Note: the PDK is modified. The flow below ran on ASAP7 with modified .lib files, in which the cells' delays, pin capacitances and power were randomly rescaled. The results are therefore not those of the original ASAP7. The other PDK files (.lef, .gds, wire RC) are unchanged.

## src/rtl/mul_div_unit.sv

```systemverilog
// Iterative RV32M multiply/divide unit: shift-add multiply or restoring divide over WORD_SIZE
// iterations, then one sign-fix cycle; fixed latency for every operation and operand value.
module mul_div_unit #(
  parameter int WORD_SIZE = 32
) (
  input  logic                 i_Clk,
  input  logic                 i_Rst,
  input  logic                 i_Start,
  input  logic                 i_Kill,
  input  logic [2:0]           i_Funct3,
  input  logic [WORD_SIZE-1:0] i_Op1,
  input  logic [WORD_SIZE-1:0] i_Op2,
  output logic [WORD_SIZE-1:0] o_Result,
  output logic                 o_Busy,
  output logic                 o_Done
);
  localparam int W  = WORD_SIZE;
  localparam int CW = $clog2(W);

  typedef enum logic [1:0] {IDLE, CALC, FIX, DONE} state_t;

  state_t          state;
  logic [CW-1:0]   cnt;
  logic            accept;

  logic [2:0]      funct_q;
  logic            n1_q, n2_q, div0_q;
  logic [W-1:0]    op1_q, opb_q, res_q;
  logic [2*W-1:0]  acc_q;

  logic            s1_signed, s2_signed, n1, n2;
  logic [W-1:0]    abs1, abs2;
  logic [W:0]      mul_sum, div_shift, div_trial;
  logic [2*W-1:0]  mul_next, div_next;

  // Sign fixes applied to the unsigned magnitude result; divide-by-zero overrides them.
  function automatic logic [W-1:0] fix_result(input logic [2:0] f, input logic [2*W-1:0] acc,
                                              input logic neg, input logic rneg,
                                              input logic div0, input logic [W-1:0] op1);
    logic [2*W-1:0] p;
    logic [W-1:0]   q, r;
    p = neg  ? -acc : acc;
    q = neg  ? -acc[W-1:0] : acc[W-1:0];
    r = rneg ? -acc[2*W-1:W] : acc[2*W-1:W];
    case (f)
      3'b000:                 fix_result = p[W-1:0];
      3'b001, 3'b010, 3'b011: fix_result = p[2*W-1:W];
      3'b100, 3'b101:         fix_result = div0 ? {W{1'b1}} : q;
      default:                fix_result = div0 ? op1 : r;
    endcase
  endfunction

  assign accept = ((state == IDLE) || (state == DONE)) && i_Start && !i_Kill;

  always_comb begin
    s1_signed = (i_Funct3 == 3'b001) || (i_Funct3 == 3'b010) ||
                (i_Funct3 == 3'b100) || (i_Funct3 == 3'b110);
    s2_signed = (i_Funct3 == 3'b001) || (i_Funct3 == 3'b100) || (i_Funct3 == 3'b110);
    n1   = s1_signed & i_Op1[W-1];
    n2   = s2_signed & i_Op2[W-1];
    abs1 = n1 ? -i_Op1 : i_Op1;
    abs2 = n2 ? -i_Op2 : i_Op2;
  end

  // Multiply: acc = {partial product, remaining multiplier bits}; divide: acc = {remainder, quotient}.
  always_comb begin
    mul_sum   = {1'b0, acc_q[2*W-1:W]} + {1'b0, (acc_q[0] ? opb_q : {W{1'b0}})};
    mul_next  = {mul_sum, acc_q[W-1:1]};
    div_shift = {acc_q[2*W-1:W], acc_q[W-1]};
    div_trial = div_shift - {1'b0, opb_q};
    div_next  = div_trial[W] ? {div_shift[W-1:0], acc_q[W-2:0], 1'b0}
                             : {div_trial[W-1:0], acc_q[W-2:0], 1'b1};
  end

  always_ff @(posedge i_Clk) begin
    if (accept) begin
      funct_q <= i_Funct3;
      n1_q    <= n1;
      n2_q    <= n2;
      op1_q   <= i_Op1;
      div0_q  <= (i_Op2 == {W{1'b0}});
      if (i_Funct3[2]) begin
        acc_q <= {{W{1'b0}}, abs1};
        opb_q <= abs2;
      end else begin
        acc_q <= {{W{1'b0}}, abs2};
        opb_q <= abs1;
      end
    end else if (state == CALC) begin
      acc_q <= funct_q[2] ? div_next : mul_next;
    end else if (state == FIX) begin
      res_q <= fix_result(funct_q, acc_q, n1_q ^ n2_q, n1_q, div0_q, op1_q);
    end
  end

  always_ff @(posedge i_Clk or posedge i_Rst) begin
    if (i_Rst) begin
      state    <= IDLE;
      cnt      <= '0;
      o_Busy   <= 1'b0;
      o_Done   <= 1'b0;
      o_Result <= '0;
    end else if (i_Kill) begin
      state  <= IDLE;
      o_Busy <= 1'b0;
      o_Done <= 1'b0;
    end else begin
      o_Done <= 1'b0;
      case (state)
        IDLE: begin
          if (accept) begin
            state  <= CALC;
            cnt    <= '0;
            o_Busy <= 1'b1;
          end
        end
        CALC: begin
          cnt <= cnt + 1'b1;
          if (cnt == CW'(W - 1)) state <= FIX;
        end
        FIX: begin
          state  <= DONE;
          o_Busy <= 1'b0;
        end
        DONE: begin
          o_Done   <= 1'b1;
          o_Result <= res_q;
          if (accept) begin
            state  <= CALC;
            cnt    <= '0;
            o_Busy <= 1'b1;
          end else begin
            state <= IDLE;
          end
        end
      endcase
    end
  end
endmodule

```

## config.mk

```make
export PLATFORM = asap7
export DESIGN_NAME = mul_div_unit
export DESIGN_NICKNAME = d
export VERILOG_FILES = /design/src/rtl/mul_div_unit.sv
export SDC_FILE = /design/constraint.sdc
export NUM_CORES = 1
export LEC_CHECK = 0
export BUFFER_PORTS_ARGS = -buffer_cell BUFx2_ASAP7_75t_R
export CAP_MARGIN = 40
export CORE_ASPECT_RATIO = 1.75
export CORE_MARGIN = 1.5
export CORE_UTILIZATION = 55
export CORNER = WC
export CTS_BUF_LIST = BUFx8_ASAP7_75t_R
export DETAILED_ROUTE_END_ITERATION = 8
export GPL_ROUTABILITY_DRIVEN = 1
export MAX_ROUTING_LAYER = M5
export PLACE_DENSITY = 0.79
export SYNTH_ARGS = -nofsm -noshare
export SYNTH_HDL_FRONTEND = slang
export SYNTH_SLANG_ARGS = --single-unit
export WC_NLDM_LIB_FILES = /design/modified/asap7sc7p5t_AO_RVT_SS_nldm_211120.lib /design/modified/asap7sc7p5t_INVBUF_RVT_SS_nldm_220122.lib /design/modified/asap7sc7p5t_OA_RVT_SS_nldm_211120.lib /design/modified/asap7sc7p5t_SIMPLE_RVT_SS_nldm_211120.lib /design/modified/asap7sc7p5t_SEQ_RVT_SS_nldm_220123.lib
```

## constraint.sdc

```tcl
# times in ps, capacitances in fF
create_clock -name i_Clk -period 2100 [get_ports i_Clk]
set_input_delay 210 -clock i_Clk [delete_from_list [all_inputs] [get_ports i_Clk]]
set_output_delay 210 -clock i_Clk [all_outputs]
set_load 5 [all_outputs]
```

## asap7_excerpts/config.mk

```make
# From asap7/config.mk (excerpt)
# A value set with ?= is a default, which the design's own settings replace.
export DONT_USE_CELLS          = *x1p*_ASAP7* *xp*_ASAP7*
export DONT_USE_CELLS          += SDF* ICG*
export IO_PLACER_H             ?= M4
export IO_PLACER_V             ?= M5
export PLACE_DENSITY ?= 0.60
export MIN_ROUTING_LAYER       ?= M2
export MIN_CLK_ROUTING_LAYER   ?= M4
export MAX_ROUTING_LAYER       ?= M7
```

## asap7_excerpts/tech.lef

```lef
# From asap7/lef/asap7_tech_1x_201209.lef (excerpt)
LAYER M2
  TYPE ROUTING ;
  DIRECTION HORIZONTAL ;
  WIDTH 0.018 ;
  PITCH 0.045 0.036 ;
END M2
LAYER M3
  TYPE ROUTING ;
  DIRECTION VERTICAL ;
  PITCH 0.036 ;
  WIDTH 0.018 ;
END M3
LAYER M4
  TYPE ROUTING ;
  DIRECTION HORIZONTAL ;
  PITCH 0.048 ;
  WIDTH 0.024 ;
END M4
LAYER M5
  TYPE ROUTING ;
  DIRECTION VERTICAL ;
  PITCH 0.048 ;
  WIDTH 0.024 ;
END M5
LAYER M6
  TYPE ROUTING ;
  DIRECTION HORIZONTAL ;
  PITCH 0.064 ;
  WIDTH 0.032 ;
END M6
LAYER M7
  TYPE ROUTING ;
  DIRECTION VERTICAL ;
  PITCH 0.064 ;
  WIDTH 0.032 ;
  TYPE ROUTING ;
  DIRECTION VERTICAL ;
END M7
# From asap7/lef/asap7sc7p5t_28_R_1x_220121a.lef (excerpt)
SITE asap7sc7p5t
  CLASS CORE ;
  SIZE 0.054 BY 0.270 ;
END asap7sc7p5t
```

## asap7_excerpts/setRC.tcl

```tcl
# From asap7/setRC.tcl (excerpt)
# Resistance in kohm and capacitance in fF, per um of wire. Final timing uses extracted values instead.
set_layer_rc -layer M2 -resistance 4.62311E-02 -capacitance 1.84542E-01
set_layer_rc -layer M3 -resistance 3.63251E-02 -capacitance 1.53955E-01
set_layer_rc -layer M4 -resistance 2.03083E-02 -capacitance 1.89434E-01
set_layer_rc -layer M5 -resistance 1.93005E-02 -capacitance 1.71593E-01
set_layer_rc -layer M6 -resistance 1.18619E-02 -capacitance 1.76146E-01
set_layer_rc -layer M7 -resistance 1.25311E-02 -capacitance 1.47030E-01
set_wire_rc -signal -resistance 3.23151E-02 -capacitance 1.73323E-01
set_wire_rc -clock -resistance 5.13971E-02 -capacitance 1.44549E-01
```

## asap7_excerpts/modified/cells.lib

```liberty
/* modified .lib (not the original values) */
/* Excerpt of the modified library that the flow read. Cells: for some kinds of gate, the type with
   the most total area after synthesis of run 1. Some cells of the worst setup path after layout of
   run 1 are included. Delay tables are given for some arcs of that path, cut to the rows and
   columns near its slews and loads. Of an arc's conditions, only those that set its delay on the
   path are kept. Further tables are examples, with their first few index points only. Units and
   nominal conditions, the same in each file, are given once. Everything else is left out. */
/* /design/modified/asap7sc7p5t_AO_RVT_SS_nldm_211120.lib (modified) */
library (asap7sc7p5t_AO_RVT_SS_nldm_211120) {
  delay_model : table_lookup;
  capacitive_load_unit (1,ff);
  leakage_power_unit : "1pW";
  time_unit : "1ps";
  voltage_unit : "1V";
  nom_voltage : 0.63;
  lu_table_template (delay_template_7x7_x1) {
    variable_1 : input_net_transition;
    variable_2 : total_output_net_capacitance;
  }
  power_lut_template (power_template_7x7_x1) {
    variable_1 : input_transition_time;
    variable_2 : total_output_net_capacitance;
  }
  cell (AO21x1_ASAP7_75t_R) {
    area : 0.08748;
    leakage_power () {
      value : 2138.06;
    }
    pin (Y) {
      direction : output;
      function : "(A1 * A2) + (B)";
      max_capacitance : 46.08;
      internal_power () {
        related_pin : "B";
        when : "(!A1 * !A2)";
        rise_power (power_template_7x7_x1) {
          index_1 ("5, 10");
          index_2 ("0.72, 1.44, 2.88");
          values ( \
            "0.0594485, 0.0613987, 0.0628891", \
            "0.0577265, 0.0597522, 0.0613834" \
          );
        }
      }
    }
    pin (A1) {
      direction : input;
      capacitance : 0.627697;
      rise_capacitance : 0.627697;
      fall_capacitance : 0.618613;
    }
    pin (A2) {
      direction : input;
      capacitance : 0.644467;
      rise_capacitance : 0.644177;
      fall_capacitance : 0.644467;
    }
    pin (B) {
      direction : input;
      capacitance : 0.645552;
      rise_capacitance : 0.640916;
      fall_capacitance : 0.645552;
    }
  }
  cell (AO222x2_ASAP7_75t_R) {
    area : 0.17496;
    pin (Y) {
      direction : output;
      function : "(A1 * A2) + (B1 * B2) + (C1 * C2)";
      max_capacitance : 92.16;
      timing () {
        related_pin : "B2";
        timing_sense : positive_unate;
        timing_type : combinational;
        when : "(A1 * !A2 * B1 * C1 * !C2)";
        cell_fall (delay_template_7x7_x1) {
          index_1 ("20, 40, 80");
          index_2 ("1.44, 2.88");
          values ( \
            "68.5116, 75.4949", \
            "73.0877, 80.1049", \
            "82.5174, 89.4236" \
          );
        }
      }
    }
    pin (A1) {
      direction : input;
      capacitance : 0.617165;
      rise_capacitance : 0.612377;
      fall_capacitance : 0.617165;
    }
    pin (A2) {
      direction : input;
      capacitance : 0.580771;
      rise_capacitance : 0.580771;
      fall_capacitance : 0.5795;
    }
    pin (B1) {
      direction : input;
      capacitance : 0.613417;
      rise_capacitance : 0.608011;
      fall_capacitance : 0.613417;
    }
    pin (B2) {
      direction : input;
      capacitance : 0.561495;
      rise_capacitance : 0.561495;
      fall_capacitance : 0.559327;
    }
    pin (C1) {
      direction : input;
      capacitance : 0.667885;
      rise_capacitance : 0.667885;
      fall_capacitance : 0.666678;
    }
    pin (C2) {
      direction : input;
      capacitance : 0.614975;
      rise_capacitance : 0.614975;
      fall_capacitance : 0.608308;
    }
  }
}
/* /design/modified/asap7sc7p5t_INVBUF_RVT_SS_nldm_220122.lib (modified) */
library (asap7sc7p5t_INVBUF_RVT_SS_nldm_211120) {
  lu_table_template (delay_template_7x7_x1) {
    variable_1 : input_net_transition;
    variable_2 : total_output_net_capacitance;
  }
  cell (BUFx2_ASAP7_75t_R) {
    area : 0.0729;
    leakage_power () {
      value : 1867.04;
    }
    pin (Y) {
      direction : output;
      function : "A";
      max_capacitance : 92.16;
    }
    pin (A) {
      direction : input;
      capacitance : 0.450785;
      rise_capacitance : 0.450785;
      fall_capacitance : 0.450674;
    }
  }
  cell (BUFx3_ASAP7_75t_R) {
    area : 0.08748;
    pin (Y) {
      direction : output;
      function : "A";
      max_capacitance : 92.16;
      timing () {
        related_pin : "A";
        timing_sense : positive_unate;
        timing_type : combinational;
        cell_rise (delay_template_7x7_x1) {
          index_1 ("160, 320");
          index_2 ("11.52, 23.04");
          values ( \
            "116.786, 152.627", \
            "144.968, 180.409" \
          );
        }
      }
    }
    pin (A) {
      direction : input;
      capacitance : 0.523059;
      rise_capacitance : 0.523014;
      fall_capacitance : 0.523059;
    }
  }
  cell (INVx1_ASAP7_75t_R) {
    area : 0.04374;
    leakage_power () {
      value : 530.369;
    }
    pin (Y) {
      direction : output;
      function : "!A";
      max_capacitance : 46.08;
      timing () {
        related_pin : "A";
        timing_sense : negative_unate;
        timing_type : combinational;
        cell_rise (delay_template_7x7_x1) {
          index_1 ("40, 80, 160");
          index_2 ("0.72, 1.44");
          values ( \
            "20.1677, 26.8262", \
            "26.7299, 36.0015", \
            "35.0102, 47.861" \
          );
        }
      }
    }
    pin (A) {
      direction : input;
      capacitance : 0.503526;
      rise_capacitance : 0.503526;
      fall_capacitance : 0.502957;
    }
  }
}
/* /design/modified/asap7sc7p5t_OA_RVT_SS_nldm_211120.lib (modified) */
library (asap7sc7p5t_OA_RVT_SS_nldm_211120) {
  lu_table_template (delay_template_7x7_x1) {
    variable_1 : input_net_transition;
    variable_2 : total_output_net_capacitance;
  }
  cell (OA21x2_ASAP7_75t_R) {
    area : 0.10206;
    leakage_power () {
      value : 1846.8;
    }
    pin (Y) {
      direction : output;
      function : "(A1 * B) + (A2 * B)";
      max_capacitance : 92.16;
      timing () {
        related_pin : "A1";
        timing_sense : positive_unate;
        timing_type : combinational;
        cell_fall (delay_template_7x7_x1) {
          index_1 ("40, 80");
          index_2 ("1.44, 2.88");
          values ( \
            "62.0413, 69.3699", \
            "72.7526, 80.4968" \
          );
        }
      }
    }
    pin (A1) {
      direction : input;
      capacitance : 0.502745;
      rise_capacitance : 0.498164;
      fall_capacitance : 0.502745;
    }
    pin (A2) {
      direction : input;
      capacitance : 0.532066;
      rise_capacitance : 0.532066;
      fall_capacitance : 0.531302;
    }
    pin (B) {
      direction : input;
      capacitance : 0.520976;
      rise_capacitance : 0.520976;
      fall_capacitance : 0.515036;
    }
  }
}
/* /design/modified/asap7sc7p5t_SIMPLE_RVT_SS_nldm_211120.lib (modified) */
library (asap7sc7p5t_SIMPLE_RVT_SS_nldm_211120) {
  lu_table_template (delay_template_7x7_x1) {
    variable_1 : input_net_transition;
    variable_2 : total_output_net_capacitance;
  }
  power_lut_template (power_template_7x7_x1) {
    variable_1 : input_transition_time;
    variable_2 : total_output_net_capacitance;
  }
  cell (AND2x2_ASAP7_75t_R) {
    area : 0.08748;
    leakage_power () {
      value : 2371.38;
    }
    pin (Y) {
      direction : output;
      function : "(A * B)";
      max_capacitance : 92.16;
      timing () {
        related_pin : "B";
        timing_sense : positive_unate;
        timing_type : combinational;
        cell_rise (delay_template_7x7_x1) {
          index_1 ("20, 40");
          index_2 ("1.44, 2.88");
          values ( \
            "49.9508, 58.5639", \
            "59.5148, 68.0928" \
          );
        }
      }
    }
    pin (A) {
      direction : input;
      capacitance : 0.393796;
      rise_capacitance : 0.393796;
      fall_capacitance : 0.384696;
    }
    pin (B) {
      direction : input;
      capacitance : 0.431541;
      rise_capacitance : 0.431101;
      fall_capacitance : 0.431541;
    }
  }
  cell (FAx1_ASAP7_75t_R) {
    area : 0.20412;
    pin (CON) {
      direction : output;
      function : "(!A * !B) + (!A * !CI) + (!B * !CI)";
      max_capacitance : 46.08;
      timing () {
        related_pin : "CI";
        timing_sense : negative_unate;
        timing_type : combinational;
        when : "(A * !B)";
        cell_fall (delay_template_7x7_x1) {
          index_1 ("10, 20, 40, 80");
          index_2 ("0.72, 1.44, 2.88");
          values ( \
            "31.7798, 41.3792, 60.3429", \
            "36.5755, 46.109, 65.075", \
            "46.5695, 56.24, 74.7649", \
            "61.5721, 74.1769, 95.6528" \
          );
        }
      }
    }
    pin (SN) {
      direction : output;
      function : "(A * B * !CI) + (A * !B * CI) + (!A * B * CI) + (!A * !B * !CI)";
      max_capacitance : 46.08;
    }
    pin (A) {
      direction : input;
      capacitance : 1.66461;
      rise_capacitance : 1.66461;
      fall_capacitance : 1.66134;
    }
    pin (B) {
      direction : input;
      capacitance : 1.82137;
      rise_capacitance : 1.82036;
      fall_capacitance : 1.82137;
    }
    pin (CI) {
      direction : input;
      capacitance : 1.38214;
      rise_capacitance : 1.37758;
      fall_capacitance : 1.38214;
    }
  }
  cell (MAJx2_ASAP7_75t_R) {
    area : 0.13122;
    leakage_power () {
      value : 2986.62;
    }
    pin (Y) {
      direction : output;
      function : "(A * B) + (A * C) + (B * C)";
      max_capacitance : 92.16;
    }
    pin (A) {
      direction : input;
      capacitance : 0.550321;
      rise_capacitance : 0.550038;
      fall_capacitance : 0.550321;
    }
    pin (B) {
      direction : input;
      capacitance : 1.03577;
      rise_capacitance : 1.02745;
      fall_capacitance : 1.03577;
    }
    pin (C) {
      direction : input;
      capacitance : 0.873795;
      rise_capacitance : 0.873795;
      fall_capacitance : 0.872105;
    }
  }
  cell (NAND2x1_ASAP7_75t_R) {
    area : 0.08748;
    leakage_power () {
      value : 958.706;
    }
    pin (Y) {
      direction : output;
      function : "(!A) + (!B)";
      max_capacitance : 46.08;
      timing () {
        related_pin : "B";
        timing_sense : negative_unate;
        timing_type : combinational;
        cell_rise (delay_template_7x7_x1) {
          index_1 ("80, 160");
          index_2 ("5.76, 11.52, 23.04");
          values ( \
            "98.9866, 148.973, 248.528", \
            "134.89, 190.89, 290.096" \
          );
        }
      }
    }
    pin (A) {
      direction : input;
      capacitance : 0.943397;
      rise_capacitance : 0.943397;
      fall_capacitance : 0.910268;
    }
    pin (B) {
      direction : input;
      capacitance : 0.942933;
      rise_capacitance : 0.942839;
      fall_capacitance : 0.942933;
    }
  }
  cell (NOR2x1_ASAP7_75t_R) {
    area : 0.08748;
    leakage_power () {
      value : 1650.09;
    }
    pin (Y) {
      direction : output;
      function : "(!A * !B)";
      max_capacitance : 46.08;
      timing () {
        related_pin : "A";
        timing_sense : negative_unate;
        timing_type : combinational;
        cell_rise (delay_template_7x7_x1) {
          index_1 ("5, 10");
          index_2 ("0.72, 1.44, 2.88");
          values ( \
            "14.0841, 18.7807, 28.0714", \
            "15.7326, 20.464, 29.7929" \
          );
        }
      }
    }
    pin (A) {
      direction : input;
      capacitance : 1.04363;
      rise_capacitance : 1.01353;
      fall_capacitance : 1.04363;
    }
    pin (B) {
      direction : input;
      capacitance : 1.06078;
      rise_capacitance : 1.06078;
      fall_capacitance : 1.05886;
    }
  }
  cell (OR3x1_ASAP7_75t_R) {
    area : 0.08748;
    leakage_power () {
      value : 1598.31;
    }
    pin (Y) {
      direction : output;
      function : "(A) + (B) + (C)";
      max_capacitance : 46.08;
      timing () {
        related_pin : "C";
        timing_sense : positive_unate;
        timing_type : combinational;
        cell_fall (delay_template_7x7_x1) {
          index_1 ("10, 20, 40");
          index_2 ("5.76, 11.52, 23.04");
          values ( \
            "82.5283, 114.292, 176.335", \
            "84.7152, 116.499, 178.579", \
            "88.7916, 120.544, 182.602" \
          );
        }
      }
    }
    pin (A) {
      direction : input;
      capacitance : 0.510736;
      rise_capacitance : 0.510736;
      fall_capacitance : 0.510048;
    }
    pin (B) {
      direction : input;
      capacitance : 0.47514;
      rise_capacitance : 0.469007;
      fall_capacitance : 0.47514;
    }
    pin (C) {
      direction : input;
      capacitance : 0.475624;
      rise_capacitance : 0.467316;
      fall_capacitance : 0.475624;
    }
  }
  cell (TIEHIx1_ASAP7_75t_R) {
    area : 0.04374;
    leakage_power () {
      value : 0.778679;
    }
    pin (H) {
      direction : output;
      function : "1";
    }
  }
  cell (XNOR2x2_ASAP7_75t_R) {
    area : 0.16038;
    leakage_power () {
      value : 3640.76;
    }
    pin (Y) {
      direction : output;
      function : "(A * B) + (!A * !B)";
      max_capacitance : 92.16;
      timing () {
        related_pin : "B";
        timing_sense : negative_unate;
        timing_type : combinational;
        when : "!A";
        cell_fall (delay_template_7x7_x1) {
          index_1 ("20, 40");
          index_2 ("1.44, 2.88");
          values ( \
            "74.4155, 81.8608", \
            "81.616, 89.0736" \
          );
        }
      }
      internal_power () {
        related_pin : "B";
        when : "!A";
        rise_power (power_template_7x7_x1) {
          index_1 ("5, 10, 20");
          index_2 ("1.44, 2.88, 5.76");
          values ( \
            "0.27327, 0.277169, 0.280943", \
            "0.27077, 0.274586, 0.278375", \
            "0.268303, 0.272142, 0.275949" \
          );
        }
      }
    }
    pin (A) {
      direction : input;
      capacitance : 0.80295;
      rise_capacitance : 0.802226;
      fall_capacitance : 0.80295;
    }
    pin (B) {
      direction : input;
      capacitance : 0.764324;
      rise_capacitance : 0.764324;
      fall_capacitance : 0.688547;
    }
  }
}
/* /design/modified/asap7sc7p5t_SEQ_RVT_SS_nldm_220123.lib (modified) */
library (asap7sc7p5t_SEQ_RVT_SS_nldm_220123) {
  lu_table_template (delay_template_7x7) {
    variable_1 : input_net_transition;
    variable_2 : total_output_net_capacitance;
  }
  power_lut_template (passive_power_template_7x1) {
    variable_1 : input_transition_time;
  }
  cell (DFFHQNx1_ASAP7_75t_R) {
    area : 0.2916;
    leakage_power () {
      value : 3211.2;
    }
    pin (QN) {
      direction : output;
      function : "IQN";
      max_capacitance : 46.08;
      timing () {
        related_pin : "CLK";
        timing_sense : non_unate;
        timing_type : rising_edge;
        cell_fall (delay_template_7x7) {
          index_1 ("10, 20, 40");
          index_2 ("2.88, 5.76, 11.52");
          values ( \
            "80.1715, 96.7405, 123.879", \
            "83.3115, 99.8873, 126.978", \
            "89.2542, 105.833, 132.973" \
          );
        }
      }
    }
    pin (CLK) {
      direction : input;
      capacitance : 0.540432;
      rise_capacitance : 0.540346;
      fall_capacitance : 0.540432;
      internal_power () {
        when : "(!D * !QN)";
        fall_power (passive_power_template_7x1) {
          index_1 ("5, 10");
          values ( \
            "0.460328, 0.458183" \
          );
        }
      }
    }
    pin (D) {
      direction : input;
      capacitance : 0.634918;
      rise_capacitance : 0.634918;
      fall_capacitance : 0.627575;
    }
    ff (IQN,IQNN) {
      clocked_on : "CLK";
      next_state : "!D";
    }
  }
}
```

(results with the modified .lib)
# [Yosys cells after proc, flatten, opt, wreduce, memory -nomap -nowiden]
# Index checks and enable logic that the tools add are counted.
[op_classes] n_addsub=8 eq_ne=17 bitwise=6 n_reduce_logical=23 muxes=27
[ops] cell="64-bit two-way mux" count=5
[ops] cell="32-bit two-way mux" count=9
[ops] cell="32-bit negator" count=4
[ops] cell="32-bit case mux with 3 select lines" count=1
[ops] cell="64-bit negator" count=1
[ops] cell="32-bit by 32-bit adder with 33-bit output" count=1
[ops] cell="33-bit by 32-bit subtractor with 33-bit output" count=1
[ops] cell="32-bit logical NOT" count=1
[ops] cell="3-bit == test (second input constant)" count=4
[ops] cell="5-bit case mux with 2 select lines" count=1
[ops] cell="3-bit by 2-bit == test with 1-bit output (second input constant)" count=3
[ops] cell="2-bit case mux with 4 select lines" count=1
[ops] cell="3-bit by 1-bit == test with 1-bit output (second input constant)" count=2
[ops] cell="1-bit logical OR" count=6
[ops] cell="2-bit two-way mux" count=3
[ops] cell="2-bit AND reduction" count=3
[ops] cell="3-bit AND reduction" count=2
[ops] cell="5-bit by 1-bit adder with 5-bit output (second input constant)" count=1
[ops] cell="5-bit == test (second input constant)" count=1
[ops] cell="1-bit two-way mux" count=5
[ops] cell="5-bit two-way mux" count=1
[ops] cell="2-bit == test (second input constant)" count=2
[ops] cell="2-bit nonzero test" count=2
[ops] cell="2-bit OR reduction" count=2
[ops] cell="other kinds (15)" count=19
[totals] elab_cells=94 in_bits=71 output_inout_bits=34 ff_bits=207

# [Depth between registers and ports, before layout]
# Gate-level depths: netlist of run 1.
[depth] ltp_word=8 depth_mapped=19

# [Least setup slack after synthesis of run 1]
# Ideal clock, no wire load.
[synth_path] kind="flip-flop to flip-flop" from="register acc_q[0]" to="register acc_q[61]" t_required_ps=2074.4 setup_ps=25.6 arrival_time_ps=1272.6 setup_slack_ps=801.8 stages_incl_launch_ff=20 path_buffers=6 path_cell_list="DFFHQNx1 BUFx2 BUFx2 BUFx2 BUFx2 BUFx3 BUFx2 OR2x2 FAx1 INVx1 OA21x2 OA21x2 AO31x2 AO221x1 OA211x2 OA21x2 OA22x2 XNOR2x2 AO32x1 AO21x1"
[synth_between] elab_chain_len=5
[synth_lines] element="from (decl)" line_no="29" source="logic [2*W-1:0] acc_q;"
[synth_lines] element="from (signal assigned)" line_no="83" source="acc_q <= {{W{1'b0}}, abs1};"
[synth_lines] element="from (signal assigned)" line_no="86" source="acc_q <= {{W{1'b0}}, abs2};"
[synth_lines] element="from (signal assigned)" line_no="90" source="acc_q <= funct_q[2] ? div_next : mul_next;"
[synth_lines] element="32-bit two-way mux" line_no="67" source="mul_sum = {1'b0, acc_q[2*W-1:W]} + {1'b0, (acc_q[0] ? opb_q : {W{1'b0}})};"
[synth_lines] element="32-bit by 32-bit adder with 33-bit output" line_no="67"
[synth_lines] element="64-bit two-way mux" line_no="90"
[synth_lines] element="64-bit two-way mux" line_no="89" source="end else if (state == CALC) begin"
[synth_lines] element="64-bit two-way mux" line_no="76" source="if (accept) begin"
# Every way passes these cells. The select of a mux whose other input is x is not followed.
# A chain may end at the register's enable or synchronous reset.

# [Worst setup path after layout of run 1]
[layout_path] from="register opb_q[0]" to="register acc_q[39]"
[layout_between] elab_chain_len=5 word_cells_on_any_way=7 classes_between="2 x add/sub; 5 x mux"
[layout_lines] element="from (decl)" line_no="28" source="logic [W-1:0] op1_q, opb_q, res_q;"
[layout_lines] element="from (signal assigned)" line_no="84" source="opb_q <= abs2;"
[layout_lines] element="from (signal assigned)" line_no="87" source="opb_q <= abs1;"
[layout_lines] element="33-bit by 32-bit subtractor with 33-bit output or 32-bit two-way mux (tied branches)" line_no="70, 67"
[layout_lines] element="64-bit two-way mux or 32-bit by 32-bit adder with 33-bit output (tied branches)" line_no="71, 67"
[layout_lines] element="64-bit two-way mux (*)" line_no="90"
[layout_lines] element="64-bit two-way mux (*)" line_no="89"
[layout_lines] element="64-bit two-way mux (*)" line_no="76"
# Every way passes the cells marked *; elsewhere a longest branch is shown, timed or not. The select of a mux whose other input is x is not followed.

# [Use of the excerpt's cells after synthesis of run 1]
[synth_cells_by_type] cell_type="DFFHQNx1" count=166 total_area_um2=48.406
[synth_cells_by_type] cell_type="XNOR2x2" count=262 total_area_um2=42.020
[synth_cells_by_type] cell_type="AO21x1" count=335 total_area_um2=29.306
[synth_cells_by_type] cell_type="OA21x2" count=174 total_area_um2=17.758
[synth_cells_by_type] cell_type="AND2x2" count=160 total_area_um2=13.997
[synth_cells_by_type] cell_type="NAND2x1" count=146 total_area_um2=12.772
[synth_cells_by_type] cell_type="BUFx2" count=173 total_area_um2=12.612
[synth_cells_by_type] cell_type="NOR2x1" count=108 total_area_um2=9.448
[synth_cells_by_type] cell_type="OR3x1" count=106 total_area_um2=9.273
[synth_cells_by_type] cell_type="INVx1" count=164 total_area_um2=7.173
[synth_cells_by_type] cell_type="MAJx2" count=32 total_area_um2=4.199
[synth_cells_by_type] cell_type="AO222x2" count=21 total_area_um2=3.674
[synth_cells_by_type] cell_type="BUFx3" count=16 total_area_um2=1.400
[synth_cells_by_type] cell_type="FAx1" count=2 total_area_um2=0.408
[synth_cells_by_type] cell_type="TIEHIx1" count=1 total_area_um2=0.044
[synth_cells_by_type] cell_type="other types (35)" count=628 total_area_um2=85.978
[synth_cells_by_type] cell_type="all cells" count=2494 total_area_um2=298.467

# [Worst setup path after layout of run 1, arc by arc]
# Extracted parasitics: loads include the wires, and delays are computed at the effective capacitance, not at the whole load.
[layout_launch] kind="flip-flop to flip-flop" launch_clk_at_ps=189.2
[layout_path_arcs] cell_type="DFFHQNx1" pins="CLK to QN" edge_in_out="rise to fall" input_wire_delay_ps=0.0 input_transition_ps=35.5 fanout=6 load_cap_fF=4.95 arc_delay_ps=99.7
[layout_path_arcs] cell_type="INVx1" pins="A to Y" edge_in_out="fall to rise" input_wire_delay_ps=0.3 input_transition_ps=67.5 fanout=2 load_cap_fF=1.28 arc_delay_ps=31.2
[layout_path_arcs] cell_type="AND2x2" pins="B to Y" edge_in_out="rise to rise" input_wire_delay_ps=0.1 input_transition_ps=37.0 fanout=1 load_cap_fF=1.53 arc_delay_ps=58.6
[layout_path_arcs] cell_type="FAx1" pins="CI to CON" edge_in_out="rise to fall" input_wire_delay_ps=0.1 input_transition_ps=31.4 fanout=2 load_cap_fF=1.94 arc_delay_ps=58.4
[layout_path_arcs] cell_type="MAJx2" pins="C to Y" edge_in_out="fall to fall" input_wire_delay_ps=0.2 input_transition_ps=120.1 fanout=2 load_cap_fF=1.45 arc_delay_ps=96.8
[layout_path_arcs] cell_type="OA211x2" pins="A2 to Y" edge_in_out="fall to fall" input_wire_delay_ps=0.1 input_transition_ps=32.0 fanout=3 load_cap_fF=2.51 arc_delay_ps=83.9
[layout_path_arcs] cell_type="OA21x2" pins="A1 to Y" edge_in_out="fall to fall" input_wire_delay_ps=0.3 input_transition_ps=41.6 fanout=1 load_cap_fF=0.73 arc_delay_ps=58.8
[layout_path_arcs] cell_type="OR3x1" pins="B to Y" edge_in_out="fall to fall" input_wire_delay_ps=0.1 input_transition_ps=20.0 fanout=5 load_cap_fF=5.21 arc_delay_ps=79.7
[layout_path_arcs] cell_type="AND3x1" pins="B to Y" edge_in_out="fall to fall" input_wire_delay_ps=2.1 input_transition_ps=73.6 fanout=2 load_cap_fF=1.73 arc_delay_ps=69.4
[layout_path_arcs] cell_type="OR3x1" pins="C to Y" edge_in_out="fall to fall" input_wire_delay_ps=0.2 input_transition_ps=36.6 fanout=12 load_cap_fF=10.16 arc_delay_ps=111.1
[layout_path_arcs] cell_type="NAND2x1" pins="B to Y" edge_in_out="fall to rise" input_wire_delay_ps=0.7 input_transition_ps=130.8 fanout=14 load_cap_fF=11.16 arc_delay_ps=171.0
[layout_path_arcs] cell_type="BUFx3" pins="A to Y" edge_in_out="rise to rise" input_wire_delay_ps=1.0 input_transition_ps=262.8 fanout=16 load_cap_fF=14.26 arc_delay_ps=140.1
[layout_path_arcs] cell_type="AND2x2" pins="A to Y" edge_in_out="rise to rise" input_wire_delay_ps=8.6 input_transition_ps=120.3 fanout=1 load_cap_fF=0.88 arc_delay_ps=72.7
[layout_path_arcs] cell_type="XNOR2x2" pins="B to Y" edge_in_out="rise to fall" input_wire_delay_ps=0.0 input_transition_ps=26.5 fanout=1 load_cap_fF=0.71 arc_delay_ps=73.0
[layout_path_arcs] cell_type="AO222x2" pins="B2 to Y" edge_in_out="fall to fall" input_wire_delay_ps=0.1 input_transition_ps=25.2 fanout=1 load_cap_fF=0.82 arc_delay_ps=66.7
[layout_capture] arrival_time_ps=1474.2 t_required_ps=2282.7 setup_slack_ps=808.4

(results with the modified .lib)
==> results of run 1 <==
final timing paths:
path | to | slack, ps | cells after the start
worst max register to register | acc_q[39] | 808 | 14
max in group asynchronous | cnt[0] | 1854 | 3
worst min-delay path | o_Result[22] | 45 | 2
worst max-delay path | acc_q[39] | 808 | 14
min in group i_Clk | state[1] | 55 | 2
worst min register to register | res_q[16] | 77 | 1
through the flow:
stage / instances / hold slack, ps / worst slack, ps / instance area (um^2) / power (mW)
3_3_place_gp: 2680 / 76.7 / 869 / 300 / 0.543
3_5_place_dp: 2680 / 77.1 / 846 / 300 / 0.548
5_1_grt: 2732 / 37.7 / 797 / 307 / 0.635
6_report: 2732 / 45.0 / 808 / 307 / 0.620
4_1_cts: 2732 / 41.4 / 838 / 307 / 0.611
2_1_floorplan: 2534 / 72.1 / 802 / 300 / 0.499
sequential cells by signal (all words and copies together) (netlist names):
name / flops
cnt: 5
n1_q: 1
opb_q: 32
div0_q: 1
o_Result: 32
funct_q: 3
n2_q: 1
o_Busy: 1
res_q: 32
acc_q: 64
op1_q: 32
o_Done: 1
state: 2
area by class of cell:
type | instances | area (um^2)
flip-flops and latches | 207 | 64.0
fillers | 2825 | 228
tie cells | 41 | 1.79
inverters | 165 | 7.26
clock inverters | 22 | 1.69
multi-input cells | 1904 | 210
well taps | 226 | 6.59
repair buffers | 137 | 10.8
clock buffers | 30 | 5.25
cells by family (layout without fill, tap and decap cells):
family / after synthesis / after routing / synth area share
DFF: 207 / 207 / 0.214
xor gates and xnor gates: 297 / 297 / 0.160
and+or+nand+nor: 765 / 765 / 0.234
adders and majority gates: 34 / 34 / 0.0154
other: 1 / 41 / 0.000147
buffers and inverters: 382 / 354 / 0.0828
AOI/OAI and AO/OA: 808 / 808 / 0.294
critical path, cell delays in order, from the launching register on:
cell and delay (ps):
DFFHQNx1_ASAP7_75t_R 100, INVx1_ASAP7_75t_R 31, AND2x2_ASAP7_75t_R 59, FAx1_ASAP7_75t_R 58, MAJx2_ASAP7_75t_R 97, OA211x2_ASAP7_75t_R 84, OA21x2_ASAP7_75t_R 59, OR3x1_ASAP7_75t_R 80
AND3x1_ASAP7_75t_R 69, OR3x1_ASAP7_75t_R 111, NAND2x1_ASAP7_75t_R 171, BUFx3_ASAP7_75t_R 140, AND2x2_ASAP7_75t_R 73, XNOR2x2_ASAP7_75t_R 73, AO222x2_ASAP7_75t_R 67
power groups by stage:
stage	combinational (mW)	clock, mW	sequential (mW)
global route	0.386	0.0683	0.181
floorplan	0.357	0	0.142
finish	0.375	0.0654	0.179
CTS	0.369	0.0649	0.177
detailed placement	0.367	0	0.181
global placement	0.364	0	0.179
metal layers:
layer	vias to the layer above	wire length, um
M7	-	0
M6	0	0
M5	0	491
M4	276	766
M3	1817	4610
M2	13100	2390
M1	8676	-
synthesized netlist by cell type, types with 21 or more instances:
cell type,count
AND3x1_ASAP7_75t_R,79
OR3x1_ASAP7_75t_R,106
OA21x2_ASAP7_75t_R,174
OA211x2_ASAP7_75t_R,72
MAJx2_ASAP7_75t_R,32
BUFx2_ASAP7_75t_R,173
XOR2x2_ASAP7_75t_R,31
NOR2x1_ASAP7_75t_R,108
XNOR2x2_ASAP7_75t_R,262
NAND2x1_ASAP7_75t_R,146
AO21x1_ASAP7_75t_R,335
AND4x1_ASAP7_75t_R,38
DFFASRHQNx1_ASAP7_75t_R,41
INVx1_ASAP7_75t_R,164
AO32x1_ASAP7_75t_R,30
DFFHQNx1_ASAP7_75t_R,166
AOI21x1_ASAP7_75t_R,40
AO221x1_ASAP7_75t_R,42
AND2x2_ASAP7_75t_R,160
AO222x2_ASAP7_75t_R,21
OR4x1_ASAP7_75t_R,39
OAI21x1_ASAP7_75t_R,31
OR2x2_ASAP7_75t_R,54
==> impl_metrics.sql, run 1 <==
INSERT INTO impl_metrics (metric_group, metric, value, unit) VALUES
('clocking', 'cts_tree', 'built', ''),
('floorplanning', 'floorplan.initialDensity', '0.557', ''),
('worst_setup_path', 'startpoint_of_the_worst_setup_timing_path', 'opb_q[0]', ''),
('placement', 'placed_wire_length_estimate', '6410', 'um'),
('route', 'wire_per_inst', '3.02', 'um'),
('yosys', 'ys_seq_elements', '207', ''),
('floorplanning', 'die_area', '697', 'um^2'),
('pwr', 'peakVddDrop', '0.000621', 'V'),
('final_layout', 'final_cell_mix', 'AO21x1_ASAP7_75t_R, XNOR2x2_ASAP7_75t_R, OA21x2_ASAP7_75t_R', ''),
('timing', 'rsz0062_at_grt', 'false', ''),
('final_layout', 'share_of_cells_above_drive_strength_1', '0.413', ''),
('global_routing', 'globalRoutem4Util', '0.0164', ''),
('clocking', 'h-tree-depth', '1', ''),
('yosys', 'post-synth-top-area-fraction', '0.162', ''),
('pwr', 'switchingPower', '0.282', 'mW'),
('placement', 'port_buffers', '104', ''),
('final_layout', 'areaGrowthSynthToFinish', '2.94', '%'),
('global_routing', 'gr-max-usage-layer', 'M3', ''),
('final_layout', 'fin_util', '0.574', ''),
('route', 'initial_drc_count', '592', ''),
('global_routing', 'grt_first_pass_wirelength', '12000', 'um'),
('hold_path', 'timing.hold.worst.class', 'in2async', ''),
('final_layout', 'antennaDiodeCount', '0', ''),
('global_routing', 'globalRouteTotalUtil', '0.176', ''),
('floorplanning', 'core', '535', 'um^2'),
('yosys', 'syn_avg_cell_area', '0.120', 'um^2'),
('clocking', 'worst_skew_pair.late_latency', '197', 'ps'),
('pwr', 'ratio_of_total_power_to_cell_area', '2020', 'nW/um^2'),
('route', 'detailed_route_via_count', '23900', ''),
('floorplanning', 'num_io_pins', '105', ''),
('route', 'drtAntennaViolNets', '0', ''),
('yosys', 'synthesis.yosys.warnings', '1', ''),
('timing', 'layout_min_cycle_time', '1292', 'ps'),
('worst_setup_path', 'cp.arrival', '1474', 'ps'),
('timing', 'final-hold-violation-count', '0', ''),
('worst_setup_path', 'setup_crit_path_kind', 'reg2reg', ''),
('pwr', 'total_leakage_power', '3660', 'nW'),
('yosys', 'synth.distinct_cells', '50', ''),
('pwr', 'p_comb_frac', '0.606', ''),
('floorplanning', 'dieWidth', '20.6', 'um'),
('status', 'run_status', 'complete, but fails checks', ''),
('yosys', 'synthCells', '2494', ''),
('global_routing', 'first_global_vias', '21000', ''),
('pwr', 'p_clk_frac', '0.105', ''),
('global_routing', 'globalRoute.totalOverflow', '0', ''),
('route', 'first_pass_iteration_count_of_the_detailed_router', '5', ''),
('clocking', 'cts_setup_buffers', '0', ''),
('timing', 'period_share', '0.615', ''),
('worst_setup_path', 'critical_path.max_fanout', '16', ''),
('clocking', 'cts_root_buffer', 'BUFx8_ASAP7_75t_R', ''),
('floorplanning', 'die-height', '33.8', 'um'),
('clocking', 'tritoncts.num_buffers', '28', ''),
('yosys', 'yosys.area.top_type', 'DFFHQNx1_ASAP7_75t_R', ''),
('yosys', 'post_synth_main_area_contributors', 'DFFHQNx1_ASAP7_75t_R, XNOR2x2_ASAP7_75t_R, AO21x1_ASAP7_75t_R', ''),
('clocking', 'number_of_sinks_handled_by_clock_tree_synthesis', '207', ''),
('timing', 'maxSlewViolCount', '17', ''),
('global_routing', 'grt_use_m3', '0.324', ''),
('flow_run', 'timing.max_cap.violations', '0', ''),
('timing', 'setup_total_negative_slack', '0', 'ps'),
('worst_setup_path', 'crit_path_start_kind', 'flop', ''),
('floorplanning', 'placementRows', '113', ''),
('timing', 'finalClockSkew', '19.4', 'ps'),
('timing', 'max-slew-margin-rel', '-0.00674', ''),
('clocking', 'cts_resized', '0', ''),
('pwr', 'netSwitchingFraction', '0.455', ''),
('global_routing', 'grt_start_max_net_pins', '67', ''),
('status', 'violations', 'max-slew violations', ''),
('yosys', 'synth_seq_area_share', '0.214', ''),
('global_routing', 'global_route.usage.m2', '0.257', ''),
('worst_setup_path', 'cp-end-kind', 'flop', ''),
('timing', 'timing.fmax', '774', 'MHz');
Power figures use the tool's default switching activity.
==> run 2, diff against run 1 <==
--- a/config.mk
+++ b/config.mk
@@ -5,6 +5,7 @@
 export SDC_FILE = /design/constraint.sdc
 export NUM_CORES = 1
 export LEC_CHECK = 0
+export ABC_AREA = 1
 export BUFFER_PORTS_ARGS = -buffer_cell BUFx2_ASAP7_75t_R
 export CAP_MARGIN = 40
 export CORE_ASPECT_RATIO = 1.75
@@ -15,7 +16,7 @@
 export DETAILED_ROUTE_END_ITERATION = 8
 export GPL_ROUTABILITY_DRIVEN = 1
 export MAX_ROUTING_LAYER = M5
-export PLACE_DENSITY = 0.79
+export PLACE_DENSITY = 0.78
 export SYNTH_ARGS = -nofsm -noshare
 export SYNTH_HDL_FRONTEND = slang
 export SYNTH_SLANG_ARGS = --single-unit
==> constraint.sdc (replaced) <==
# times in ps, capacitances in fF
create_clock -name i_Clk -period 1190 [get_ports i_Clk]
set_input_delay 119 -clock i_Clk [delete_from_list [all_inputs] [get_ports i_Clk]]
set_output_delay 119 -clock i_Clk [all_outputs]
set_load 5 [all_outputs]
(results with the modified .lib)
==> run 2 against run 1 <==
Sequential power up 130%. Area after synthesis up 13%. The run now ends clean. Routed wire length up 17%. Largest power group unchanged. Count of clock-buffer cells in the layout down 1.
==> impl_metrics.sql, run 2 <==
INSERT INTO impl_metrics (metric_group, metric, value, unit) VALUES
('hold_path', 'whs_path_depth', '3', ''),
('clocking', 'cts_setup_buffers', '0', ''),
('route', 'initial_drc_count', '529', ''),
('global_routing', 'first_global_vias', '24400', ''),
('worst_setup_path', 'worstPathBufferInverterCount', '4', ''),
('yosys', 'synth_commonest_cells', 'NOR2x1_ASAP7_75t_R, INVx1_ASAP7_75t_R, AOI21x1_ASAP7_75t_R', ''),
('final_layout', 'fin_util', '0.577', ''),
('clocking', 'path_clk_slew', '35', 'ps'),
('worst_setup_path', 'timing.critical_path.max_delay_family', 'compound AO/OA/AOI/OAI gates', ''),
('worst_setup_path', 'cp.arrival', '1100', 'ps'),
('clocking', 'cts_root_buffer', 'BUFx8_ASAP7_75t_R', ''),
('clocking', 'number_of_sinks_handled_by_clock_tree_synthesis', '207', ''),
('clocking', 'tritoncts.num_buffers', '29', ''),
('route', 'wire_per_inst', '2.87', 'um'),
('final_layout', 'commonest_non_fill_non_tap_cell_in_the_layout', 'NOR2x1_ASAP7_75t_R', ''),
('worst_setup_path', 'timing.reg2reg.worst_path_depth', '16', ''),
('route', 'via_per_inst', '7.77', ''),
('timing', 'timing.fmax', '1060', 'MHz'),
('worst_setup_path', 'worstSetupPathDepth', '16', ''),
('final_layout', 'regMostFlops', 'acc_q', ''),
('floorplanning', 'num_io_pins', '105', ''),
('floorplanning', 'die_area', '776', 'um^2'),
('timing', 'finalSetupViolCount', '0', ''),
('yosys', 'synth.distinct_cells', '50', ''),
('clocking', 'worst_skew_pair.late_latency', '194', 'ps'),
('worst_setup_path', 'crit_slowest_cell', 'BUFx6f_ASAP7_75t_R', ''),
('placement', 'finalWeightedCongestion', '0.803', ''),
('yosys', 'synthCells', '3046', ''),
('worst_setup_path', 'setup_crit_path_kind', 'reg2reg', ''),
('global_routing', 'grt_first_pass_wirelength', '14100', 'um'),
('timing', 'layout_min_cycle_time', '943', 'ps'),
('route', 'first_pass_iteration_count_of_the_detailed_router', '6', ''),
('pwr', 'total_leakage_power', '3870', 'nW'),
('timing', 'maxSlewViolCount', '0', ''),
('clocking', 'cts_resized', '0', ''),
('floorplanning', 'placementRows', '120', ''),
('worst_setup_path', 'critical_path.max_fanout', '17', ''),
('floorplanning', 'dieWidth', '21.7', 'um'),
('route', 'dr_wl_m4', '778', 'um'),
('yosys', 'ys_seq_elements', '207', ''),
('yosys', 'post-synth-top-area-fraction', '0.146', ''),
('timing', 'final-hold-violation-count', '0', ''),
('floorplanning', 'floorplan.initialDensity', '0.557', ''),
('final_layout', 'design.final.nets', '3193', ''),
('clocking', 'h-tree-depth', '1', ''),
('global_routing', 'grt_start_max_net_pins', '50', ''),
('route', 'detailed_route_via_count', '26300', ''),
('clocking', 'cts_hold_buf', '37', ''),
('global_routing', 'globalRouteTotalUtil', '0.191', ''),
('final_layout', 'largest_register_ffs', '64', ''),
('final_layout', 'share_of_cells_above_drive_strength_1', '0.183', ''),
('route', 'wirelength_m2', '2630', 'um'),
('yosys', 'synthesis.yosys.warnings', '1', ''),
('floorplanning', 'core', '605', 'um^2'),
('floorplanning', 'die-height', '35.7', 'um'),
('final_layout', 'layoutNonFillerInstCount', '3383', ''),
('timing', 'setup_total_negative_slack', '0', 'ps'),
('final_layout', 'final_cell_mix', 'NOR2x1_ASAP7_75t_R, INVx1_ASAP7_75t_R, AOI21x1_ASAP7_75t_R', ''),
('route', 'wl_m3', '5340', 'um'),
('yosys', 'synth_flop_cell', 'DFFHQNx1_ASAP7_75t_R', ''),
('timing', 'max-slew-margin-rel', '0.138', ''),
('worst_setup_path', 'crit_path_cell_trace', 'INVx1 -> NOR2x1 -> FAx1 -> INVx1 -> AOI21x1 -> OAI21x1 -> NOR2x2 -> OAI21x1 -> AOI21x1 -> INVx2 -> AOI21x1 -> NOR2x2 -> BUFx6f -> NAND2x1 -> AOI21x1 -> OAI21x1', ''),
('yosys', 'synth_seq_area_share', '0.190', ''),
('yosys', 'post_synth_main_area_contributors', 'NOR2x1_ASAP7_75t_R, DFFHQNx1_ASAP7_75t_R, AOI21x1_ASAP7_75t_R', ''),
('flow_run', 'timing.max_cap.violations', '0', ''),
('route', 'route.detailed.drc', '0', ''),
('worst_setup_path', 'crit_path_start_kind', 'flop', ''),
('final_layout', 'antennaDiodeCount', '0', ''),
('yosys', 'proportion_of_register_bits_with_asynchronous_set_or_reset_after_synthesis', '0.198', ''),
('worst_setup_path', 'cp-end-kind', 'flop', ''),
('pwr', 'ratio_of_total_power_to_cell_area', '4830', 'nW/um^2'),
('worst_setup_path', 'cp_common_cell', 'AOI21x1_ASAP7_75t_R', ''),
('timing', 'period_share', '0.792', ''),
('placement', 'placed_wire_length_estimate', '8160', 'um'),
('yosys', 'synthesis.area', '337', 'um^2'),
('yosys', 'yosysMostFrequentCell', 'NOR2x1_ASAP7_75t_R', ''),
('global_routing', 'globalRoute.totalOverflow', '0', ''),
('placement', 'dp_cells', '3291', ''),
('hold_path', 'timing.hold.worst.class', 'in2reg', ''),
('timing', 'finalClockSkew', '14.0', 'ps'),
('clocking', 'cts_tree', 'built', ''),
('yosys', 'syn_avg_cell_area', '0.111', 'um^2'),
('placement', 'port_buffers', '104', ''),
('status', 'run_status', 'complete, no violations', ''),
('route', 'drtAntennaViolNets', '0', ''),
('final_layout', 'areaGrowthSynthToFinish', '3.71', '%'),
('clocking', 'clockBufferDepth', '3', ''),
('yosys', 'yosys.area.top_type', 'NOR2x1_ASAP7_75t_R', ''),
('worst_setup_path', 'worstPathRequired', '1348', 'ps'),
('timing', 'worst_pin_slew', '276', 'ps'),
('timing', 'rsz0062_at_grt', 'false', ''),
('worst_setup_path', 'critical-path-max-stage-delay', '99', 'ps'),
('pwr', 'peakVddDrop', '0.00174', 'V'),
('route', 'drt-total-wl', '9700', 'um');
[run 2: cell types whose count changed in the layout (fill, tap and decap cells not counted), sizes merged, moves of 69 or more]
cell	delta
AND2	-117
NOR2	+482
OAI21	+94
XNOR2	-240
XOR2	+109
AOI21	+361
OR3	-69
OA21	-141
AO21	-122
NAND2	+117
INV	+354
[run 2: cell families (layout without fill, tap and decap cells)]
group           after synthesis  count (layout)  synth area share
other cells                   1              41          0.000130
xor+xnor                    166             166            0.0790
flops                       207             207             0.190
simple gates               1086            1086             0.308
compound gates              898             898             0.303
fa+ha+maj                     3               3           0.00160
buf+inv                     685             742             0.119
[run 2: power by group]
group          switching, mW  leakage, nW  internal [mW]
Sequential             0.119          623          0.293
Clock                 0.0718          109         0.0443
Combinational          0.816         3130          0.338
Total                   1.01         3870          0.675
[run 2: through the flow]
step                      power [mW]  hold slack [ps]  cell area, um^2  setup slack (ps)
after floorplan                 1.39             68.7              339               382
after global placement          1.54             70.2              340               294
after detailed placement        1.55             71.7              340               277
after CTS                       1.66             2.04              349               258
after global routing            1.74             3.75              349               208
final                           1.69             13.7              349               247
[run 2: worst reg2reg max path, delay by kind of cell, from the launching register on]
| family | cells | stage delay (ps) |
|---|---|---|
| compound gates | 7 | 267 |
| simple gates | 4 | 232 |
| buf+inv | 4 | 232 |
| flops | 1 | 94 |
| fa+ha+maj | 1 | 83 |
[run 2: final cells by class]
| cell class | count | area, um^2 |
|---|---|---|
| tie cells | 41 | 1.79 |
| clock inverters | 25 | 1.49 |
| flip-flops and latches | 207 | 64.0 |
| clock buffers | 29 | 5.07 |
| inverters | 514 | 23.3 |
| repair buffers | 174 | 13.9 |
| well taps | 240 | 7.00 |
| fillers | 3232 | 256 |
| multi-input cells | 2153 | 233 |
[run 2: metal layers]
metal / part of all wire / global-route usage / vias up
M7: 0 / - / -
M6: 0 / - / 0
M5: 0.098 / 0.0872 / 0
M4: 0.080 / 0.0190 / 364
M3: 0.55 / 0.350 / 1796
M2: 0.27 / 0.251 / 14300
M1: - / - / 9862
[run 2: final timing paths]
check,slack (ps),to,from
setup / recovery,247,acc_q[54],acc_q[31]
setup reg to reg,247,acc_q[54],acc_q[31]
hold reg to reg,73,acc_q[17],acc_q[17]
min in group asynchronous,18,o_Result[29],i_Rst
hold / removal,14,op1_q[26],i_Op1[26]
max in group asynchronous,973,cnt[1],i_Rst
==> run 3, diff against run 2 <==
--- a/config.mk
+++ b/config.mk
@@ -16,7 +16,7 @@
 export DETAILED_ROUTE_END_ITERATION = 8
 export GPL_ROUTABILITY_DRIVEN = 1
 export MAX_ROUTING_LAYER = M5
-export PLACE_DENSITY = 0.78
+export PLACE_DENSITY = 0.81
 export SYNTH_ARGS = -nofsm -noshare
 export SYNTH_HDL_FRONTEND = slang
 export SYNTH_SLANG_ARGS = --single-unit
==> constraint.sdc (replaced) <==
# times in ps, capacitances in fF
create_clock -name i_Clk -period 760 [get_ports i_Clk]
set_input_delay 76 -clock i_Clk [delete_from_list [all_inputs] [get_ports i_Clk]]
set_output_delay 76 -clock i_Clk [all_outputs]
set_load 5 [all_outputs]
(results with the modified .lib)
==> run 3 against run 2 <==
Largest power group unchanged. Sequential share of layout area decreased by 1.0 points. Total power grew 62%. Combinational power up 68%. Critical path type unchanged. Final cell count rose by 6.5%. First-iteration DRC count rose by 0.76%. Utilization is 3.5 points higher.
==> impl_metrics.sql, run 3 (synthesis results as in run 2) <==
INSERT INTO impl_metrics (metric_group, metric, value, unit) VALUES
('status', 'run_status', 'complete, no violations', ''),
('floorplanning', 'floorplan.initialDensity', '0.557', ''),
('timing', 'maxSlewViolCount', '0', ''),
('worst_setup_path', 'rr_startpoint', 'acc_q[0]', ''),
('worst_setup_path', 'critical_path.reg2reg.endpoint', 'acc_q[60]', ''),
('global_routing', 'grt_start_max_net_pins', '50', ''),
('final_layout', 'commonest_non_fill_non_tap_cell_in_the_layout', 'NOR2x1_ASAP7_75t_R', ''),
('timing', 'setup_total_negative_slack', '0', 'ps'),
('route', 'detailed_route_via_count', '27500', ''),
('timing', 'timing.fmax', '1330', 'MHz'),
('pwr', 'netSwitchingFraction', '0.586', ''),
('timing', 'finalSetupViolCount', '0', ''),
('worst_setup_path', 'cp_common_cell', 'NOR2x1_ASAP7_75t_R', ''),
('pwr', 'p_int', '1.12', 'mW'),
('clocking', 'worst_skew_pair.late_latency', '196', 'ps'),
('final_layout', 'areaGrowthSynthToFinish', '9.95', '%'),
('route', 'drtAntennaViolNets', '0', ''),
('floorplanning', 'die-height', '35.7', 'um'),
('clocking', 'number_of_sinks_handled_by_clock_tree_synthesis', '207', ''),
('final_layout', 'share_of_cells_above_drive_strength_1', '0.242', ''),
('worst_setup_path', 'timing.reg2reg.worst_path_depth', '16', ''),
('route', 'via_per_inst', '7.63', ''),
('worst_setup_path', 'critical-path-max-stage-delay', '130', 'ps'),
('timing', 'rsz0062_at_grt', 'true', ''),
('route', 'wire_per_inst', '2.73', 'um'),
('pwr', 'post-layout-total-power', '2.73', 'mW'),
('global_routing', 'first_global_vias', '25000', ''),
('flow_run', 'timing.max_cap.violations', '0', ''),
('final_layout', 'fillCellCount', '3131', ''),
('worst_setup_path', 'crit_slowest_cell', 'DFFHQNx3_ASAP7_75t_R', ''),
('final_layout', 'final_cell_mix', 'NOR2x1_ASAP7_75t_R, INVx1_ASAP7_75t_R, AOI21x1_ASAP7_75t_R', ''),
('worst_setup_path', 'timing.critical_path.max_delay_family', 'simple AND/OR/NAND/NOR gates', ''),
('final_layout', 'antennaDiodeCount', '0', ''),
('clocking', 'cts_root_buffer', 'BUFx8_ASAP7_75t_R', ''),
('global_routing', 'grt_first_pass_wirelength', '14400', 'um'),
('pwr', 'p_clk_frac', '0.069', ''),
('global_routing', 'globalRoute.totalOverflow', '0', ''),
('placement', 'placed_wire_length_estimate', '8220', 'um'),
('clocking', 'h-tree-depth', '1', ''),
('worst_setup_path', 'critical_path.max_fanout', '10', ''),
('clocking', 'tritoncts.num_buffers', '30', ''),
('final_layout', 'design.final.nets', '3415', ''),
('hold_path', 'timing.hold.worst.class', 'in2reg', ''),
('floorplanning', 'die_area', '776', 'um^2'),
('worst_setup_path', 'setup_crit_path_kind', 'reg2reg', ''),
('pwr', 'switchingPower', '1.60', 'mW'),
('pwr', 'total_leakage_power', '4270', 'nW'),
('floorplanning', 'dieWidth', '21.7', 'um'),
('final_layout', 'regMostFlops', 'acc_q', ''),
('pwr', 'proportion_of_power_drawn_by_flip_flops_and_latches', '0.216', ''),
('timing', 'final-hold-violation-count', '0', ''),
('floorplanning', 'placementRows', '120', ''),
('pwr', 'p_comb_frac', '0.714', ''),
('timing', 'finalClockSkew', '14.2', 'ps'),
('route', 'route.detailed.drc', '0', ''),
('final_layout', 'sequential_cell_area', '64.1', 'um^2'),
('worst_setup_path', 'cp.arrival', '932', 'ps'),
('hold_path', 'worstHoldStart', 'i_Op2[15]', ''),
('final_layout', 'largest_register_ffs', '64', ''),
('route', 'initial_drc_count', '533', ''),
('worst_setup_path', 'worstPathRequired', '943', 'ps'),
('hold_path', 'whs_path_depth', '5', ''),
('placement', 'finalWeightedCongestion', '0.794', ''),
('timing', 'period_share', '0.986', ''),
('clocking', 'cts_tree', 'built', ''),
('pwr', 'ratio_of_total_power_to_cell_area', '7370', 'nW/um^2'),
('hold_path', 'hold_end', 'acc_q[15]', ''),
('final_layout', 'area_used_by_multi_input_combinational_logic', '234', 'um^2'),
('worst_setup_path', 'cp-end-kind', 'flop', ''),
('timing', 'worst_pin_slew', '264', 'ps'),
('clocking', 'path_clk_slew', '35', 'ps'),
('worst_setup_path', 'crit_path_start_kind', 'flop', ''),
('worst_setup_path', 'timing.reg2reg.setup_slack', '11', 'ps'),
('route', 'drt-total-wl', '9850', 'um'),
('worst_setup_path', 'crit_path_cell_trace', 'BUFx12f -> BUFx3 -> NOR2x1 -> INVx2 -> NOR2x1 -> NOR2x1 -> NAND2x1 -> BUFx3 -> NOR2x1 -> AND2x2 -> NOR2x1 -> AOI21x1 -> NAND2x1 -> AOI21x1 -> AOI21x1 -> OAI21x1', ''),
('floorplanning', 'core', '605', 'um^2'),
('floorplanning', 'num_io_pins', '105', ''),
('pwr', 'peakVddDrop', '0.00318', 'V'),
('timing', 'layout_min_cycle_time', '749', 'ps'),
('worst_setup_path', 'startpoint_of_the_worst_setup_timing_path', 'acc_q[0]', ''),
('global_routing', 'globalRouteTotalUtil', '0.194', ''),
('timing', 'max-slew-margin-rel', '0.174', ''),
('worst_setup_path', 'worstPathBufferInverterCount', '4', ''),
('route', 'first_pass_iteration_count_of_the_detailed_router', '4', ''),
('placement', 'port_buffers', '104', ''),
('clocking', 'clockBufferDepth', '3', '');
[run 3: cell types whose count changed in the layout (fill, tap and decap cells not counted), moves of 4 or more]
cell,change
NOR2x2_ASAP7_75t_R,+4
BUFx3_ASAP7_75t_R,+140
BUFx2_ASAP7_75t_R,+68
NAND2x2_ASAP7_75t_R,+7
NOR2x1_ASAP7_75t_R,-4
NAND2x1_ASAP7_75t_R,-7
INVx1_ASAP7_75t_R,-4
BUFx6f_ASAP7_75t_R,+7
BUFx12f_ASAP7_75t_R,+5
[run 3: metrics by stage]
| stage | setup slack, ps | area, um^2 | cells | hold slack, ps | util |
|---|---|---|---|---|---|
| after CTS | 3.59 | 368 | 3593 | 1.59 | 0.608 |
| after floorplan | -0.827 | 339 | 3086 | 68.7 | - |
| after global placement | -9.83 | 353 | 3432 | 70.1 | 0.583 |
| final | 10.6 | 371 | 3604 | 8.68 | 0.612 |
| after global routing | -10.7 | 371 | 3604 | 0.339 | 0.612 |
| after detailed placement | -20.5 | 353 | 3432 | 70.9 | 0.583 |
[run 3: worst max-delay path by stage]
stage	slack (ps)	cells past startpoint	end
floorplan	-0.8	17	acc_q[55]
global placement	-10	14	acc_q[54]
detailed placement	-20	15	acc_q[59]
CTS	4	14	acc_q[54]
global route	-11	18	acc_q[63]
finish	11	16	acc_q[60]
[run 3: cell type report]
class | count | area share
Clock buffer | 32 | 0.0151
Clock inverter | 22 | 0.00417
Inverter | 514 | 0.0631
Multi-Input combinational cell | 2153 | 0.630
Sequential cell | 207 | 0.173
Tap cell | 240 | 0.0189
Tie cell | 41 | 0.00484
Timing Repair Buffer | 395 | 0.0906
[run 3: timing repair]
| action | in CTS | in global routing |
|---|---|---|
| resized for setup | 3 | 25 |
| hold buffers | 105 | 1 |
| endpoints found under the setup margin | 16 | 32 |
| endpoints found under the hold margin | 99 | 1 |
| gates cloned | 0 | 1 |
| setup buffers | 2 | 9 |
| pin swaps | 0 | 8 |
[run 3: power groups by stage]
stage                     Sequential, mW  Clock (mW)  Combinational, mW
final                              0.591       0.189               1.95
after global routing               0.596       0.198               2.02
after floorplan                    0.530           0               1.64
after CTS                          0.586       0.188               1.90
after detailed placement           0.597           0               1.88
after global placement             0.596           0               1.87
[run 3: per-layer routing]
layer,vias up,wire (um),track usage
M3,1992,5370,0.355
M4,353,887,0.0185
M6,0,0,-
M1,10300,-,-
M2,14900,2670,0.263
M5,0,922,0.0827
M7,-,0,-
[run 3: tightest hold or removal path, delay by kind of cell]
| kind | cells | cell delay (ps) |
|---|---|---|
| buf+inv | 2 | 48 |
| xor+xnor | 1 | 62 |
| compound gates | 2 | 37 |
